Note: the PDK is modified. The flow below ran on IHP SG13G2 with a modified .lib file, in which the cells' delays, pin capacitances and power were randomly rescaled. The results are therefore not those of the original IHP SG13G2. The other PDK files (.lef, .gds, wire RC) are unchanged.

**src/rtl/alu_op_sequencer.sv**
```systemverilog
// Command/response front end for the N-bit ALU; multiply runs as iterative shift-add through ALU add.
// Optional macro ALU_SEQ_ERR_EN adds rsp_err, flagging the reserved opcode 7.
module alu_op_sequencer #(
  parameter int N = 32
) (
  input  logic         clk,
  input  logic         rst,
  input  logic         cmd_valid,
  output logic         cmd_ready,
  input  logic [2:0]   cmd_op,
  input  logic [N-1:0] cmd_a,
  input  logic [N-1:0] cmd_b,
  output logic         rsp_valid,
  input  logic         rsp_ready,
  output logic [N-1:0] rsp_q,
  output logic         rsp_zero,
`ifdef ALU_SEQ_ERR_EN
  output logic         rsp_err,
`endif
  output logic         busy,
  output logic [2:0]   alu_sel,
  output logic [N-1:0] alu_op1,
  output logic [N-1:0] alu_op2,
  input  logic [N-1:0] alu_q
);

  localparam int CW = (N > 2) ? $clog2(N) : 1;

  typedef enum logic [1:0] {
    IDLE = 2'd0,
    EXEC = 2'd1,
    MUL  = 2'd2,
    RESP = 2'd3
  } state_t;

  state_t         state_r;
  logic [N-1:0]   acc_r;
  logic [N-1:0]   m_r;
  logic [N-1:0]   r_r;
  logic [CW-1:0]  cnt_r;
  logic [N-1:0]   acc_n_s;
  logic           mul_last_s;
`ifdef ALU_SEQ_ERR_EN
  logic           err_pend_r;
`endif

  assign cmd_ready = (state_r == IDLE) && !rst;
  assign busy      = (state_r != IDLE);

  // Next accumulator value and multiply termination for the current MUL step
  always_comb begin
    acc_n_s    = acc_r;
    mul_last_s = 1'b0;
    if (r_r[0]) begin
      acc_n_s = alu_q;
    end else begin
      acc_n_s = acc_r;
    end
    if (((r_r >> 1) == {N{1'b0}}) || (cnt_r == CW'(N - 1))) begin
      mul_last_s = 1'b1;
    end else begin
      mul_last_s = 1'b0;
    end
  end

  // Sequencer FSM with registered ALU drive and response outputs
  always_ff @(posedge clk) begin
    if (rst) begin
      state_r   <= IDLE;
      acc_r     <= {N{1'b0}};
      m_r       <= {N{1'b0}};
      r_r       <= {N{1'b0}};
      cnt_r     <= {CW{1'b0}};
      rsp_valid <= 1'b0;
      rsp_q     <= {N{1'b0}};
      rsp_zero  <= 1'b1;
      alu_sel   <= 3'd0;
      alu_op1   <= {N{1'b0}};
      alu_op2   <= {N{1'b0}};
`ifdef ALU_SEQ_ERR_EN
      err_pend_r <= 1'b0;
      rsp_err    <= 1'b0;
`endif
    end else begin
      case (state_r)
        IDLE: begin
          if (cmd_valid) begin
            if (cmd_op == 3'd2) begin
              // Multiply: first step adds m=a onto acc=0
              state_r <= MUL;
              acc_r   <= {N{1'b0}};
              m_r     <= cmd_a;
              r_r     <= cmd_b;
              cnt_r   <= {CW{1'b0}};
              alu_sel <= 3'd0;
              alu_op1 <= {N{1'b0}};
              alu_op2 <= cmd_a;
`ifdef ALU_SEQ_ERR_EN
              err_pend_r <= 1'b0;
`endif
            end else begin
              state_r <= EXEC;
              alu_sel <= (cmd_op == 3'd7) ? 3'd0 : cmd_op;
              alu_op1 <= cmd_a;
              alu_op2 <= cmd_b;
`ifdef ALU_SEQ_ERR_EN
              err_pend_r <= (cmd_op == 3'd7);
`endif
            end
          end
        end
        EXEC: begin
          state_r   <= RESP;
          rsp_valid <= 1'b1;
          rsp_q     <= alu_q;
          rsp_zero  <= (alu_q == {N{1'b0}});
          alu_sel   <= 3'd0;
          alu_op1   <= {N{1'b0}};
          alu_op2   <= {N{1'b0}};
`ifdef ALU_SEQ_ERR_EN
          rsp_err   <= err_pend_r;
`endif
        end
        MUL: begin
          acc_r <= acc_n_s;
          m_r   <= m_r << 1;
          r_r   <= r_r >> 1;
          cnt_r <= cnt_r + CW'(1);
          if (mul_last_s) begin
            state_r   <= RESP;
            rsp_valid <= 1'b1;
            rsp_q     <= acc_n_s;
            rsp_zero  <= (acc_n_s == {N{1'b0}});
            alu_sel   <= 3'd0;
            alu_op1   <= {N{1'b0}};
            alu_op2   <= {N{1'b0}};
`ifdef ALU_SEQ_ERR_EN
            rsp_err   <= 1'b0;
`endif
          end else begin
            alu_sel <= 3'd0;
            alu_op1 <= acc_n_s;
            alu_op2 <= m_r << 1;
          end
        end
        RESP: begin
          if (rsp_ready) begin
            state_r   <= IDLE;
            rsp_valid <= 1'b0;
          end
        end
        default: begin
          state_r   <= IDLE;
          rsp_valid <= 1'b0;
          alu_sel   <= 3'd0;
          alu_op1   <= {N{1'b0}};
          alu_op2   <= {N{1'b0}};
        end
      endcase
    end
  end

endmodule

```
**config.mk**
```make
export PLATFORM = ihp-sg13g2
export DESIGN_NAME = alu_op_sequencer
export DESIGN_NICKNAME = d
export VERILOG_FILES = /design/src/rtl/alu_op_sequencer.sv
export SDC_FILE = /design/constraint.sdc
export NUM_CORES = 1
export LEC_CHECK = 0
export ABC_CLOCK_PERIOD_IN_PS = 3500
export BUFFER_PORTS_ARGS = -buffer_cell sg13g2_buf_2
export CORE_MARGIN = 17
export CORE_UTILIZATION = 50
export DETAILED_ROUTE_END_ITERATION = 7
export LIB_FILES = /design/modified/sg13g2_stdcell_typ_1p20V_25C.lib
export PLACE_DENSITY_LB_ADDON = 0.12
export REMOVE_ABC_BUFFERS = 1
export SYNTH_ARGS = -nofsm -noshare
export SYNTH_HDL_FRONTEND = slang
export SYNTH_SLANG_ARGS = --single-unit
```
**constraint.sdc**
```tcl
create_clock -name clk -period 3.5 [get_ports clk]
set_input_delay 0 -clock clk [delete_from_list [all_inputs] [get_ports clk]]
set_output_delay 0 -clock clk [all_outputs]
set_load 0.05 [all_outputs]
```
**ihp-sg13g2_excerpts/config.mk**
```make
# Excerpt of ihp-sg13g2/config.mk
# A value set with ?= is a default, which the design's own settings replace.
export DONT_USE_CELLS += \
sg13g2_lgcp_1 \
sg13g2_sighold \
sg13g2_slgcp_1 \
sg13g2_dfrbp_2
export IO_PLACER_V ?= Metal2
export IO_PLACER_H ?= Metal3
export MIN_ROUTING_LAYER    ?= Metal2
export MAX_ROUTING_LAYER    ?= Metal5
```
**ihp-sg13g2_excerpts/tech.lef**
```lef
# Excerpt of ihp-sg13g2/lef/sg13g2_tech.lef
LAYER Metal1
  TYPE ROUTING ;
  DIRECTION HORIZONTAL ;
  PITCH 0.42 ;
  WIDTH 0.16 ;
END Metal1
LAYER Metal2
  TYPE ROUTING ;
  DIRECTION VERTICAL ;
  PITCH 0.48 ;
  WIDTH 0.20 ;
END Metal2
LAYER Metal3
  TYPE ROUTING ;
  DIRECTION HORIZONTAL ;
  PITCH 0.42 ;
  WIDTH 0.20 ;
END Metal3
LAYER Metal4
  TYPE ROUTING ;
  DIRECTION VERTICAL ;
  PITCH 0.48 ;
  WIDTH 0.20 ;
END Metal4
LAYER Metal5
  TYPE ROUTING ;
  DIRECTION HORIZONTAL ;
  PITCH 0.42 ;
  WIDTH 0.20 ;
END Metal5
# Excerpt of ihp-sg13g2/lef/sg13g2_stdcell.lef
SITE CoreSite
  CLASS CORE ;
  SIZE 0.48 BY 3.78 ;
END CoreSite
```
**ihp-sg13g2_excerpts/setRC.tcl**
```tcl
# Excerpt of ihp-sg13g2/setRC.tcl
# Resistance in kohm and capacitance in pF, per um of wire. Final timing uses extracted values instead.
set_layer_rc -layer Metal2 -resistance 2.53519E-03 -capacitance 1.69121E-04
set_layer_rc -layer Metal3 -resistance 1.54329E-03 -capacitance 1.82832E-04
set_layer_rc -layer Metal4 -resistance 6.31424E-04 -capacitance 1.66454E-04
set_layer_rc -layer Metal5 -resistance 6.84051E-04 -capacitance 8.57431E-05
set_wire_rc -signal -resistance 2.07259E-03 -capacitance 1.73072E-04
set_wire_rc -clock -resistance 2.48603E-03 -capacitance 1.44812E-04
```
**ihp-sg13g2_excerpts/modified/cells.lib**
```liberty
/* modified .lib (not the original values) */
/* Excerpt of the modified library that the flow read. It holds, for a selection of cell families,
   the type with the most instances after synthesis (run 1). Some cells of the worst setup path
   after layout (run 1) are included. Delay tables are given for some arcs of that path, cut to the
   rows and columns near its slews and loads. Where several tables fit an arc's edges, the slowest
   sets its delay; tables that set no delay on this path are left out. Further tables are examples,
   with their first few index points only. Other cells, attributes and tables are omitted. */
/* /design/modified/sg13g2_stdcell_typ_1p20V_25C.lib (modified) */
library (sg13g2_stdcell_typ_1p20V_25C) {
  delay_model : table_lookup;
  capacitive_load_unit (1,pf);
  leakage_power_unit : "1pW";
  time_unit : "1ns";
  voltage_unit : "1V";
  nom_voltage : 1.2;
  power_lut_template (POWER_7x7ds1) {
    variable_1 : input_transition_time;
    variable_2 : total_output_net_capacitance;
  }
  lu_table_template (TIMING_DELAY_7x7ds1) {
    variable_1 : input_net_transition;
    variable_2 : total_output_net_capacitance;
  }
  power_lut_template (passive_POWER_7x1ds1) {
    variable_1 : input_transition_time;
  }
  cell (sg13g2_a221oi_1) {
    area : 14.5152;
    pin (Y) {
      direction : "output";
      function : "!((A1*A2)+(B1*B2)+C1)";
      timing () {
        related_pin : "A2";
        timing_sense : negative_unate;
        timing_type : combinational;
        when : "(A1 * B1 * !B2 * !C1)";
        cell_rise (TIMING_DELAY_7x7ds1) {
          index_1 ("0.0966, 0.174");
          index_2 ("0.001, 0.0234");
          values ( \
            "0.139955, 0.328815", \
            "0.159283, 0.350829" \
          );
        }
      }
    }
    pin (A1) {
      direction : "input";
      capacitance : 0.00237324;
    }
    pin (A2) {
      direction : "input";
      capacitance : 0.00240198;
    }
    pin (B1) {
      direction : "input";
      capacitance : 0.00233962;
    }
    pin (B2) {
      direction : "input";
      capacitance : 0.00241647;
    }
    pin (C1) {
      direction : "input";
      capacitance : 0.00228472;
    }
  }
  cell (sg13g2_a22oi_1) {
    area : 10.8486;
    cell_leakage_power : 224.961;
    pin (Y) {
      direction : "output";
      function : "!((A1*A2)+(B1*B2))";
    }
    pin (A1) {
      direction : "input";
      capacitance : 0.00248289;
    }
    pin (A2) {
      direction : "input";
      capacitance : 0.00247655;
    }
    pin (B1) {
      direction : "input";
      capacitance : 0.0024303;
    }
    pin (B2) {
      direction : "input";
      capacitance : 0.00241231;
    }
  }
  cell (sg13g2_and4_1) {
    area : 14.5152;
    cell_leakage_power : 170.138;
    pin (X) {
      direction : "output";
      function : "(A*B*C*D)";
      timing () {
        related_pin : "A";
        timing_sense : positive_unate;
        timing_type : combinational;
        cell_rise (TIMING_DELAY_7x7ds1) {
          index_1 ("0.0186, 0.0966, 0.174");
          index_2 ("0.001, 0.0234, 0.039");
          values ( \
            "0.0921642, 0.159286, 0.196197", \
            "0.116527, 0.184205, 0.221049", \
            "0.136424, 0.204845, 0.241935" \
          );
        }
      }
    }
    pin (A) {
      direction : "input";
      capacitance : 0.0021091;
    }
    pin (B) {
      direction : "input";
      capacitance : 0.00222125;
    }
    pin (C) {
      direction : "input";
      capacitance : 0.00221716;
    }
    pin (D) {
      direction : "input";
      capacitance : 0.00222424;
    }
  }
  cell (sg13g2_buf_1) {
    area : 7.2576;
    cell_leakage_power : 134.587;
    pin (X) {
      direction : "output";
      function : "A";
      timing () {
        related_pin : "A";
        timing_sense : positive_unate;
        timing_type : combinational;
        cell_fall (TIMING_DELAY_7x7ds1) {
          index_1 ("0.0966, 0.174, 0.3294, 0.6408");
          index_2 ("0.039, 0.0648, 0.108");
          values ( \
            "0.184168, 0.243906, 0.343736", \
            "0.206463, 0.26636, 0.366149", \
            "0.238734, 0.298697, 0.39852", \
            "0.283161, 0.342982, 0.442456" \
          );
        }
      }
    }
    pin (A) {
      direction : "input";
      capacitance : 0.00192388;
    }
  }
  cell (sg13g2_dfrbpq_1) {
    area : 48.9888;
    cell_leakage_power : 847.457;
    pin (Q) {
      direction : "output";
      function : "IQ";
      timing () {
        related_pin : "CLK";
        timing_sense : non_unate;
        timing_type : rising_edge;
        cell_fall (TIMING_DELAY_7x7ds1) {
          index_1 ("0.0186, 0.0966");
          index_2 ("0.001, 0.0234, 0.039");
          values ( \
            "0.185142, 0.250942, 0.292477", \
            "0.230273, 0.296224, 0.337924" \
          );
        }
      }
    }
    pin (CLK) {
      direction : "input";
      capacitance : 0.00296356;
      internal_power () {
        rise_power (passive_POWER_7x1ds1) {
          index_1 ("0.0186, 0.0966");
          values ( \
            "0.0112677, 0.0108737" \
          );
        }
      }
    }
    pin (D) {
      direction : "input";
      capacitance : 0.00151899;
    }
    pin (RESET_B) {
      direction : "input";
      capacitance : 0.00544273;
    }
    ff (IQ,IQN) {
      clear : "RESET_B'";
      clocked_on : "CLK";
      next_state : "D";
    }
  }
  cell (sg13g2_inv_1) {
    area : 5.4432;
    cell_leakage_power : 59.223;
    pin (Y) {
      direction : "output";
      function : "!(A)";
      timing () {
        related_pin : "A";
        timing_sense : negative_unate;
        timing_type : combinational;
        cell_rise (TIMING_DELAY_7x7ds1) {
          index_1 ("0.0186, 0.0966");
          index_2 ("0.001, 0.0234");
          values ( \
            "0.0170687, 0.0704644", \
            "0.0330617, 0.105725" \
          );
        }
      }
    }
    pin (A) {
      direction : "input";
      capacitance : 0.00283878;
    }
  }
  cell (sg13g2_mux2_1) {
    area : 18.144;
    cell_leakage_power : 236.485;
    pin (X) {
      direction : "output";
      function : "(!S*A0)+(S*A1)";
      timing () {
        related_pin : "A0";
        timing_sense : positive_unate;
        timing_type : combinational;
        cell_rise (TIMING_DELAY_7x7ds1) {
          index_1 ("0.0186, 0.0966");
          index_2 ("0.001, 0.0234");
          values ( \
            "0.0598771, 0.1134", \
            "0.0867929, 0.140568" \
          );
        }
      }
      internal_power () {
        related_pin : "S";
        rise_power (POWER_7x7ds1) {
          index_1 ("0.0186, 0.0966, 0.174");
          index_2 ("0.001, 0.0234");
          values ( \
            "0.0058999, 0.00614729", \
            "0.00584053, 0.00607537", \
            "0.00582025, 0.00600907" \
          );
        }
      }
    }
    pin (A0) {
      direction : "input";
      capacitance : 0.00239127;
    }
    pin (A1) {
      direction : "input";
      capacitance : 0.00248076;
    }
    pin (S) {
      direction : "input";
      capacitance : 0.00434327;
    }
  }
  cell (sg13g2_nand2_1) {
    area : 7.2576;
    cell_leakage_power : 97.4947;
    pin (Y) {
      direction : "output";
      function : "!(A*B)";
    }
    pin (A) {
      direction : "input";
      capacitance : 0.0023376;
    }
    pin (B) {
      direction : "input";
      capacitance : 0.00241228;
    }
  }
  cell (sg13g2_nand4_1) {
    area : 10.8864;
    pin (Y) {
      direction : "output";
      function : "!(A*B*C*D)";
      timing () {
        related_pin : "D";
        timing_sense : negative_unate;
        timing_type : combinational;
        cell_fall (TIMING_DELAY_7x7ds1) {
          index_1 ("0.0966, 0.174, 0.3294, 0.6408");
          index_2 ("0.001, 0.0234");
          values ( \
            "0.127289, 0.339282", \
            "0.148005, 0.36672", \
            "0.178413, 0.414198", \
            "0.219532, 0.494181" \
          );
        }
      }
    }
    pin (A) {
      direction : "input";
      capacitance : 0.00232553;
    }
    pin (B) {
      direction : "input";
      capacitance : 0.00243838;
    }
    pin (C) {
      direction : "input";
      capacitance : 0.00245355;
    }
    pin (D) {
      direction : "input";
      capacitance : 0.00242947;
    }
  }
  cell (sg13g2_nor2_1) {
    area : 7.2576;
    cell_leakage_power : 88.7281;
    pin (Y) {
      direction : "output";
      function : "!(A+B)";
      internal_power () {
        related_pin : "B";
        rise_power (POWER_7x7ds1) {
          index_1 ("0.0186, 0.0966");
          index_2 ("0.001, 0.0234");
          values ( \
            "0.00130969, 0.00155465", \
            "0.00126078, 0.00140614" \
          );
        }
      }
    }
    pin (A) {
      direction : "input";
      capacitance : 0.00243254;
    }
    pin (B) {
      direction : "input";
      capacitance : 0.00233525;
    }
  }
  cell (sg13g2_nor3_1) {
    area : 9.072;
    pin (Y) {
      direction : "output";
      function : "!(A+B+C)";
      timing () {
        related_pin : "A";
        timing_sense : negative_unate;
        timing_type : combinational;
        cell_rise (TIMING_DELAY_7x7ds1) {
          index_1 ("0.0186, 0.0966");
          index_2 ("0.001, 0.0234");
          values ( \
            "0.0890493, 0.319698", \
            "0.118714, 0.351461" \
          );
        }
      }
    }
    pin (A) {
      direction : "input";
      capacitance : 0.00240878;
    }
    pin (B) {
      direction : "input";
      capacitance : 0.00241781;
    }
    pin (C) {
      direction : "input";
      capacitance : 0.00231901;
    }
  }
  cell (sg13g2_o21ai_1) {
    area : 9.072;
    cell_leakage_power : 179.829;
    pin (Y) {
      direction : "output";
      function : "!((A1+A2)*B1)";
      timing () {
        related_pin : "A2";
        timing_sense : negative_unate;
        timing_type : combinational;
        cell_rise (TIMING_DELAY_7x7ds1) {
          index_1 ("0.0186, 0.0966, 0.174");
          index_2 ("0.039, 0.0648");
          values ( \
            "0.359347, 0.55623", \
            "0.399285, 0.596299", \
            "0.438402, 0.635459" \
          );
        }
      }
    }
    pin (A1) {
      direction : "input";
      capacitance : 0.00306811;
    }
    pin (A2) {
      direction : "input";
      capacitance : 0.00303995;
    }
    pin (B1) {
      direction : "input";
      capacitance : 0.00292076;
    }
  }
  cell (sg13g2_or4_1) {
    area : 14.5152;
    cell_leakage_power : 155.136;
    pin (X) {
      direction : "output";
      function : "(A+B+C+D)";
      timing () {
        related_pin : "A";
        timing_sense : positive_unate;
        timing_type : combinational;
        cell_rise (TIMING_DELAY_7x7ds1) {
          index_1 ("0.0186, 0.0966, 0.174");
          index_2 ("0.001, 0.0234, 0.039");
          values ( \
            "0.0628215, 0.127588, 0.16868", \
            "0.102886, 0.16751, 0.208616", \
            "0.130571, 0.196343, 0.2373" \
          );
        }
      }
    }
    pin (A) {
      direction : "input";
      capacitance : 0.00287251;
    }
    pin (B) {
      direction : "input";
      capacitance : 0.00277184;
    }
    pin (C) {
      direction : "input";
      capacitance : 0.00273547;
    }
    pin (D) {
      direction : "input";
      capacitance : 0.00264434;
    }
  }
  cell (sg13g2_tiehi) {
    area : 7.2576;
    cell_leakage_power : 56.3241;
    pin (L_HI) {
      direction : "output";
      function : "1";
    }
  }
  cell (sg13g2_xor2_1) {
    area : 14.5152;
    cell_leakage_power : 179.272;
    pin (X) {
      direction : "output";
      function : "(A^B)";
      timing () {
        related_pin : "A";
        timing_sense : non_unate;
        timing_type : combinational;
        cell_rise (TIMING_DELAY_7x7ds1) {
          index_1 ("0.0186, 0.0966, 0.174");
          index_2 ("0.001, 0.0234");
          values ( \
            "0.0775186, 0.25168", \
            "0.115288, 0.295372", \
            "0.138402, 0.332152" \
          );
        }
      }
    }
    pin (A) {
      direction : "input";
      capacitance : 0.00551546;
    }
    pin (B) {
      direction : "input";
      capacitance : 0.00493019;
    }
  }
}
```
(results with the modified .lib)
# Use of the excerpt's cells after synthesis (run 1)
# synth_cells_by_type
lib_cell	n	area_um2
dfrbpq_1	203	9944.7
nor2_1	174	1262.8
mux2_1	125	2268.0
a22oi_1	97	1052.3
nor3_1	70	635.0
nand2_1	69	500.8
buf_1	66	479.0
a221oi_1	38	551.6
inv_1	9	49.0
o21ai_1	7	63.5
nand4_1	6	65.3
and4_1	2	29.0
or4_1	1	14.5
xor2_1	1	14.5
tiehi	1	7.3
types not in the excerpt (18)	248	2685.3
all cells	1117	19622.7

# Cell delays on the worst setup path of the routed design (run 1)
# Loads are pin plus wire capacitance. Wire resistance can move a delay away from a plain table lookup.
# layout_path_start
path_kind	reg2reg
launch_clock_arrival_ns	0.2955
# layout_arcs
lib_cell	arc	edges	input_wire_delay_ns	input_transition_ns	fanout	load_cap_pF	arc_delay_ns
dfrbpq_1	CLK to Q	rise to fall	0.0000	0.0286	3	0.0108	0.2198
nor3_1	A to Y	fall to rise	0.0001	0.0500	1	0.0100	0.1938
nand4_1	D to Y	rise to fall	0.0001	0.1844	1	0.0069	0.2076
o21ai_1	A2 to Y	fall to rise	0.0001	0.1437	5	0.0412	0.4395
nor2_1	B to Y	rise to fall	0.0012	0.4736	8	0.0302	0.3120
buf_1	A to X	fall to fall	0.0003	0.2235	8	0.0410	0.2209
buf_1	A to X	fall to fall	0.0009	0.1384	8	0.0447	0.2088
a221oi_1	A2 to Y	fall to rise	0.0005	0.1494	1	0.0033	0.1729
nor3_1	B to Y	rise to fall	0.0000	0.1077	1	0.0021	0.0711
# layout_capture
t_arrival_ns	2.3452
t_required_ns	3.6556
setup_slack_ns	1.3104

(results with the modified .lib)
==> results of run 1 <==
==> sequential cells by signal, indices dropped and copies added, names as in the netlist <==
name       cells
alu_sel        3
rsp_valid      1
alu_op1       32
cnt_r          5
state_r        2
m_r           31
alu_op2       32
acc_r         32
rsp_zero       1
r_r           32
rsp_q         32
==> placed cells by master (no fill, tap or decap), drive strengths merged <==
master / instances
nor2: 177
nor3: 99
and3: 1
dlygate4sd3: 96
mux2: 125
nand2b: 3
buf: 371
or4: 1
nand4: 6
nand2: 70
and4: 2
o21ai: 7
a21o: 2
nand3b: 1
nor2b: 64
a221oi: 38
inv: 9
nand3: 5
or2: 1
a22oi: 97
xor2: 1
nor4: 23
dfrbpq: 203
or3: 1
and2: 2
a21oi: 74
tiehi: 203
==> cells by family (layout without fill, tap and decap cells) <==
| kind of cell | count (synthesis) | in the layout | synth area share, % |
|---|---|---|---|
| AO/OA/AOI/OAI | 218 | 218 | 12.0 |
| buffers and inverters | 113 | 476 | 4.81 |
| multiplexers | 125 | 125 | 11.6 |
| AND/OR/NAND/NOR | 456 | 456 | 20.8 |
| XOR/XNOR | 1 | 1 | 0.0740 |
| other | 1 | 203 | 0.0370 |
| flip-flops | 203 | 203 | 50.7 |
==> path summary, 6_finish.rpt <==
path | start | end | slack (ns) | cells after the start
worst max-delay path | r_r[16] | alu_op2[29] | 1.31 | 8
worst min-delay path | cmd_b[14] | alu_op2[14] | 0.02 | 4
worst max register to register | r_r[16] | alu_op2[29] | 1.31 | 8
worst min register to register | alu_sel[0] | alu_sel[0] | 0.34 | 2
==> routing by layer <==
layer   GRT usage, %  routed length, um  up-vias
Metal5             0                  0        -
Metal4             0               1410        0
Metal3          17.8              20600      227
Metal2          29.3              25600     4543
Metal1             -                  -     5096
==> per-stage QoR <==
stage	utilization [%]	TNS [ns]	hold slack, ns	cell area, um2
after global routing	68.2	0	0.00116	26000
after detailed placement	60.4	0	0.177	23000
after floorplan	-	-51.21	0.0588	20200
after CTS	68.2	0	0.000891	26000
after global placement	60.4	0	0.181	23000
final	68.2	0	0.0191	26000
==> power by group <==
part	internal (mW)	switching (mW)	total (mW)
Sequential	3.48	0.0834	3.57
Combinational	0.287	0.641	0.928
Clock	0.794	0.686	1.48
==> critical path, cell delays in order, from the launching register on <==
cell and delay (ns):
dfrbpq_1 0.22, nor3_1 0.19, nand4_1 0.21, o21ai_1 0.44, nor2_1 0.31, buf_1 0.22, buf_1 0.21, a221oi_1 0.17
nor3_1 0.07
==> layout make-up <==
class,count,area [um2]
Fill cell,1823,12100
Sequential cell,203,9940
Multi-Input combinational cell,800,8730
Timing Repair Buffer,433,4390
Tie cell,203,1470
Clock buffer,34,1430
Inverter,9,49.0
==> results.md, run 1 <==
- Outcome: finished clean
- Clock-pin slew on the worst setup and hold paths: 0.03 ns
- Leakage: slightly above 1000 nW
- Post-CTS Setup Inserts: 0
- Final net count: roughly 1800
- Mapped cell area: ~20000 um2
- CP Launch Type: register
- Vias per cell: 5.87
- Hold/Removal Path Class: primary input to register
- Row count: 51
- Syn_area_per_cell: 17.6 um2
- Layout area overhead: 32.6%
- # hold bufs at CTS: between 90 and 100
- HPWL after DPL: roughly 37000 um
- Least-Margin Pin Slew: 0.514 ns
- Slew margin rel.: between 70% and 80%
- Most common cell in the netlist: dfrbpq_1
- Worst-skew pair later-pin latency: 0.31 ns
- Drt drc: 0
- CP max FO: 8
- Initial antenna violation count: 0
- CTS Sinks: approximately 200
- Tot Pwr: ~6 mW
- Routed wire per std cell: 28.3 um
- Fin cells: 1682
- Maximum clock frequency: about 0.46 GHz
- Hold Vio Cnt, Final: 0
- Pins over their fanout limit: 0
- Clock buffer count from CTS: 31
- Fin crit share: about 63%
- Clk root buf: buf_8
- CTS Buffer Depth: 3
- N_diodes: 0
- Top cells by count, synth: 203 x dfrbpq_1, 174 x nor2_1, 125 x mux2_1
- Predominant post-synthesis flop cell: dfrbpq_1
- Sequential area share after synthesis: 50.7%
- Die X: 232 um
- Min Tclk post-route: about 2.2 ns
- Top cell type's share of synthesized area: 50.7%
- Crit Path Class: register to register
- Die area: roughly 54000 um2
- # resized after CTS: 0
- Pre-antenna DRT Iters: 5
- Largest net degree at the start of global routing: 9
- Die height: 232 um
- Synth area leader: dfrbpq_1
- GPL Wtd Cong: 0.533
- Critical Path RT: 3.66 ns
- CTS tree: done
- Inst Count DP: 1552
- Port Buffers: 205
- Boundary pin count: 206
- Netlist cell types: 33
- Number of global-route vias before repair: slightly above 10000
- DRT antenna net count: 0
- RSZ-0062 raised after global routing: false
- Pre-CTS setup slack: 1.25 ns
- GRT Total Usage: 11.5%
- Clock Skew: 0.0104 ns
- Syn Inst Count: 1117
- Core ar.: roughly 38000 um2
- Aggregate routed wire length: 47700 um
- Grt ovf: 0
- Largest cells by area after synthesis: dfrbpq_1 51%, mux2_1 12%, nor2_1 6.4%, a22oi_1 5.4%, a21oi_1 3.4%
- Pins Over Slew Limit: 0
- Number of DRC markers in iteration 0: between 600 and 700
- Max IR drop VDD: 4.19 mV
- Final WS setup: 1.31 ns
- Initial Utilization: roughly 50%
- Final Setup Violations: 0
- Yosys Warn Count: 1
- Vias: 9866
- First-pass GRT wire length: ~73000 um
- CP arrival: 2.35 ns
- H-Tree Depth: 2
- Endpoint type of the worst setup path: register
- Well Taps: 0
- FF+latch count, synth: 203
- Maxcap violations: 0
- Ratio of cells with drive above 1 in the final layout: 16.6%
- Power per cell area: roughly 230 nW/um2
Note: power is estimated with default switching activity, not from simulation.
==> run 2: changes to the inputs <==
--- a/config.mk
+++ b/config.mk
@@ -5,7 +5,8 @@
 export SDC_FILE = /design/constraint.sdc
 export NUM_CORES = 1
 export LEC_CHECK = 0
-export ABC_CLOCK_PERIOD_IN_PS = 3500
+export ABC_AREA = 1
+export ABC_CLOCK_PERIOD_IN_PS = 2000
 export BUFFER_PORTS_ARGS = -buffer_cell sg13g2_buf_2
 export CORE_MARGIN = 17
 export CORE_UTILIZATION = 50
==> constraint.sdc (replaced) <==
create_clock -name clk -period 2 [get_ports clk]
set_input_delay 0 -clock clk [delete_from_list [all_inputs] [get_ports clk]]
set_output_delay 0 -clock clk [all_outputs]
set_load 0.05 [all_outputs]
(results with the modified .lib)
==> run 2 against run 1 <==
Sequential share of layout area down 0.63 points. Critical path depth up 4. Setup slack worse by 1.2 ns. Clock skew up 0.0038 ns. Critical path type unchanged. Largest cell class unchanged. First-iteration DRC count up 20%. Count of clock-buffer cells in the layout unchanged. Power rose to 2.5 times the previous value. Non-clock buffer count up 15.
==> results.md, run 2 <==
- Final net count: 2101
- Design area: 26500 um2
- Hold Vio Cnt, Final: 0
- Largest net degree at the start of global routing: 9
- Clock Skew: between 0.01 and 0.015 ns
- Die height: 238 um
- GPL Wtd Cong: 0.521
- Fin crit share: around 93%
- Core ar.: 40700 um2
- Most common cell in the netlist: a21oi_1
- GRT Total Usage: 11.5%
- Worst-skew pair later-pin latency: around 0.31 ns
- Largest cells by area after synthesis: dfrbpq_1 48%, a21oi_1 14%, nand2_1 7.9%, o21ai_1 5.6%, nor2_1 5.3%
- Aggregate routed wire length: 49800 um
- Pins Over Slew Limit: 0
- Number of global-route vias before repair: 11432
- HPWL after DPL: around 40000 um
- Multi-input logic area: roughly 8700 um2
- Tot Pwr: 15.0 mW
- Vias per cell: 5.51
- Least-Margin Pin Slew: between 0.2 and 0.3 ns
- Commonest non-fill, non-tap cell in the layout: a21oi_1
- Synth area leader: dfrbpq_1
- Most Frequent Cell on Critical Path: nand2_1
- N_diodes: 0
- Top cell type's share of synthesized area: 48.0%
- Final Setup Violations: 0
- H-Tree Depth: 2
- Final Hold Slack: 0.0211 ns
- Mapped cell area: 20700 um2
- # fillers: 2187
- Pre-antenna DRT Iters: 5
- Max IR drop VDD: 9.34 mV
- Port Buffers: 205
- Setup TNS Final: 0 ns
- Top cells by count, synth: 311 x a21oi_1, 225 x nand2_1, 203 x dfrbpq_1
- CP cell instances: nor2_1 > and2_1 > nand2_1 > nor2_1 > nand2_1 > and2_1 > buf_1 > buf_1 > buf_2 > nand2_1 > a21oi_1 > dlygate4sd3_1
- Number of DRC markers in iteration 0: 747
- Vias: 11021
- CP arrival: roughly 2 ns
- Layout area overhead: 27.7%
- Final WS setup: about 0.13 ns
- Sequential area share after synthesis: 48.0%
- Pre-CTS setup slack: 0.302 ns
- Hold/Removal Path Class: primary input to register
- Clock buffer count from CTS: 31
- Die area: 56400 um2
- CP peak stage delay: 0.39 ns
- Boundary pin count: about 200
- Clk root buf: buf_8
- Post-CTS Setup Inserts: 0
- Row count: 53
- Bufs and invs on worst path: 4
- CTS tree: done
- Most frequent cells in the layout: 311 x a21oi_1, 225 x nand2_1, 214 x buf_2
- Leakage: 1140 nW
- CTS Sinks: between 200 and 250
- Syn Inst Count: 1423
- Outcome: finished clean
- Well Taps: 0
- Min Tclk post-route: around 1.9 ns
- Ratio of cells with drive above 1 in the final layout: between 15 and 20%
- Crit Path Class: register to register
- DRT antenna net count: 0
- Yosys Warn Count: 1
- Register area: 9940 um2
- CTS Buffer Depth: 3
- Maximum clock frequency: ~0.54 GHz
- Endpoint type of the worst setup path: register
- Critical Path RT: 2.16 ns
- Slew margin rel.: 89.3%
- CP Launch Type: register
- Initial Utilization: 50.9%
- First-pass GRT wire length: between 70000 and 80000 um
- Routed wire per std cell: 24.9 um
- Power per cell area: around 570 nW/um2
- Predominant post-synthesis flop cell: dfrbpq_1
- Drt drc: 0
- Pins over their fanout limit: 0
- Syn_area_per_cell: 14.6 um2
- Initial antenna violation count: 0
- Placed cell area: 24000 um2
- FF+latch count, synth: slightly above 200
- Maxcap violations: 0
- RSZ-0062 raised after global routing: false
- Clock-pin slew on the worst setup and hold paths: ~0.03 ns
- Grt ovf: 0
- CP max FO: 7
- CP top delay family: buffers and inverters
- Netlist cell types: 28
- Die X: between 200 and 250 um
- Crit-path slowest cell: dlygate4sd3_1
-- run 2: cell types whose count changed in the layout (fill, tap and decap cells not counted), moves of 61 or more --
cell / before / now
mux2_1: 125 / 1
inv_1: 9 / 117
nor3_1: 70 / 3
nand2_1: 69 / 225
a21oi_1: 74 / 311
o21ai_1: 7 / 127
nor2b_1: 64 / 3
-- run 2: timing repair --
item	in CTS	in global routing
setup endpoints to repair	0	1
hold buffers	63	0
endpoints found under the hold margin	72	0
resized for setup	0	2
-- run 2: worst paths after layout --
kind,from,to,slack (ns),cells after the start
setup / recovery,r_r[25],alu_op1[17],0.13,12
hold / removal,cmd_a[4],m_r[4],0.02,5
setup reg to reg,r_r[25],alu_op1[17],0.13,12
hold reg to reg,cnt_r[1],cnt_r[1],0.33,2
-- run 2: power by group --
part | switching [mW] | total, mW | internal (mW)
logic | 3.69 | 4.82 | 1.13
registers | 0.444 | 7.63 | 7.18
clock network | 1.20 | 2.59 | 1.39
total | 5.33 | 15.0 | 9.70
-- run 2: cell families after synthesis --
| logic type | after synthesis | synth area share [%] |
|---|---|---|
| AO/OA/AOI/OAI | 507 | 23.3 |
| AND/OR/NAND/NOR | 481 | 18.6 |
| buffers and inverters | 230 | 9.96 |
| flip-flops | 203 | 48.0 |
| multiplexers | 1 | 0.0876 |
| other | 1 | 0.0350 |
-- run 2: per-stage QoR --
step / cells / utilization, %
CTS: 1999 / 65.0
global route: 1999 / 65.0
detailed placement: 1902 / 59.0
finish: 1999 / 65.0
floorplan: 1517 / -
global placement: 1902 / 59.0
-- run 2: metal layers --
metal	routed length [um]	GRT usage (%)	share of wire, %
Metal5	24	0	0.048
Metal4	1880	0.600	3.8
Metal3	22200	18.4	45
Metal2	25700	28.2	52
-- run 2: layout make-up --
cell class                      instances  share of cell area, %
Inverter                              122                   2.59
Multi-Input combinational cell        989                   32.9
Timing Repair Buffer                  448                   15.9
Clock buffer                           34                   5.42
Sequential cell                       203                   37.6
Tie cell                              203                   5.57
-- run 2: worst min-delay path, cell delays in order --
cell,delay (ns)
buf_2,0.06
inv_1,0.06
nor2_1,0.06
a21oi_1,0.04
a21oi_1,0.05
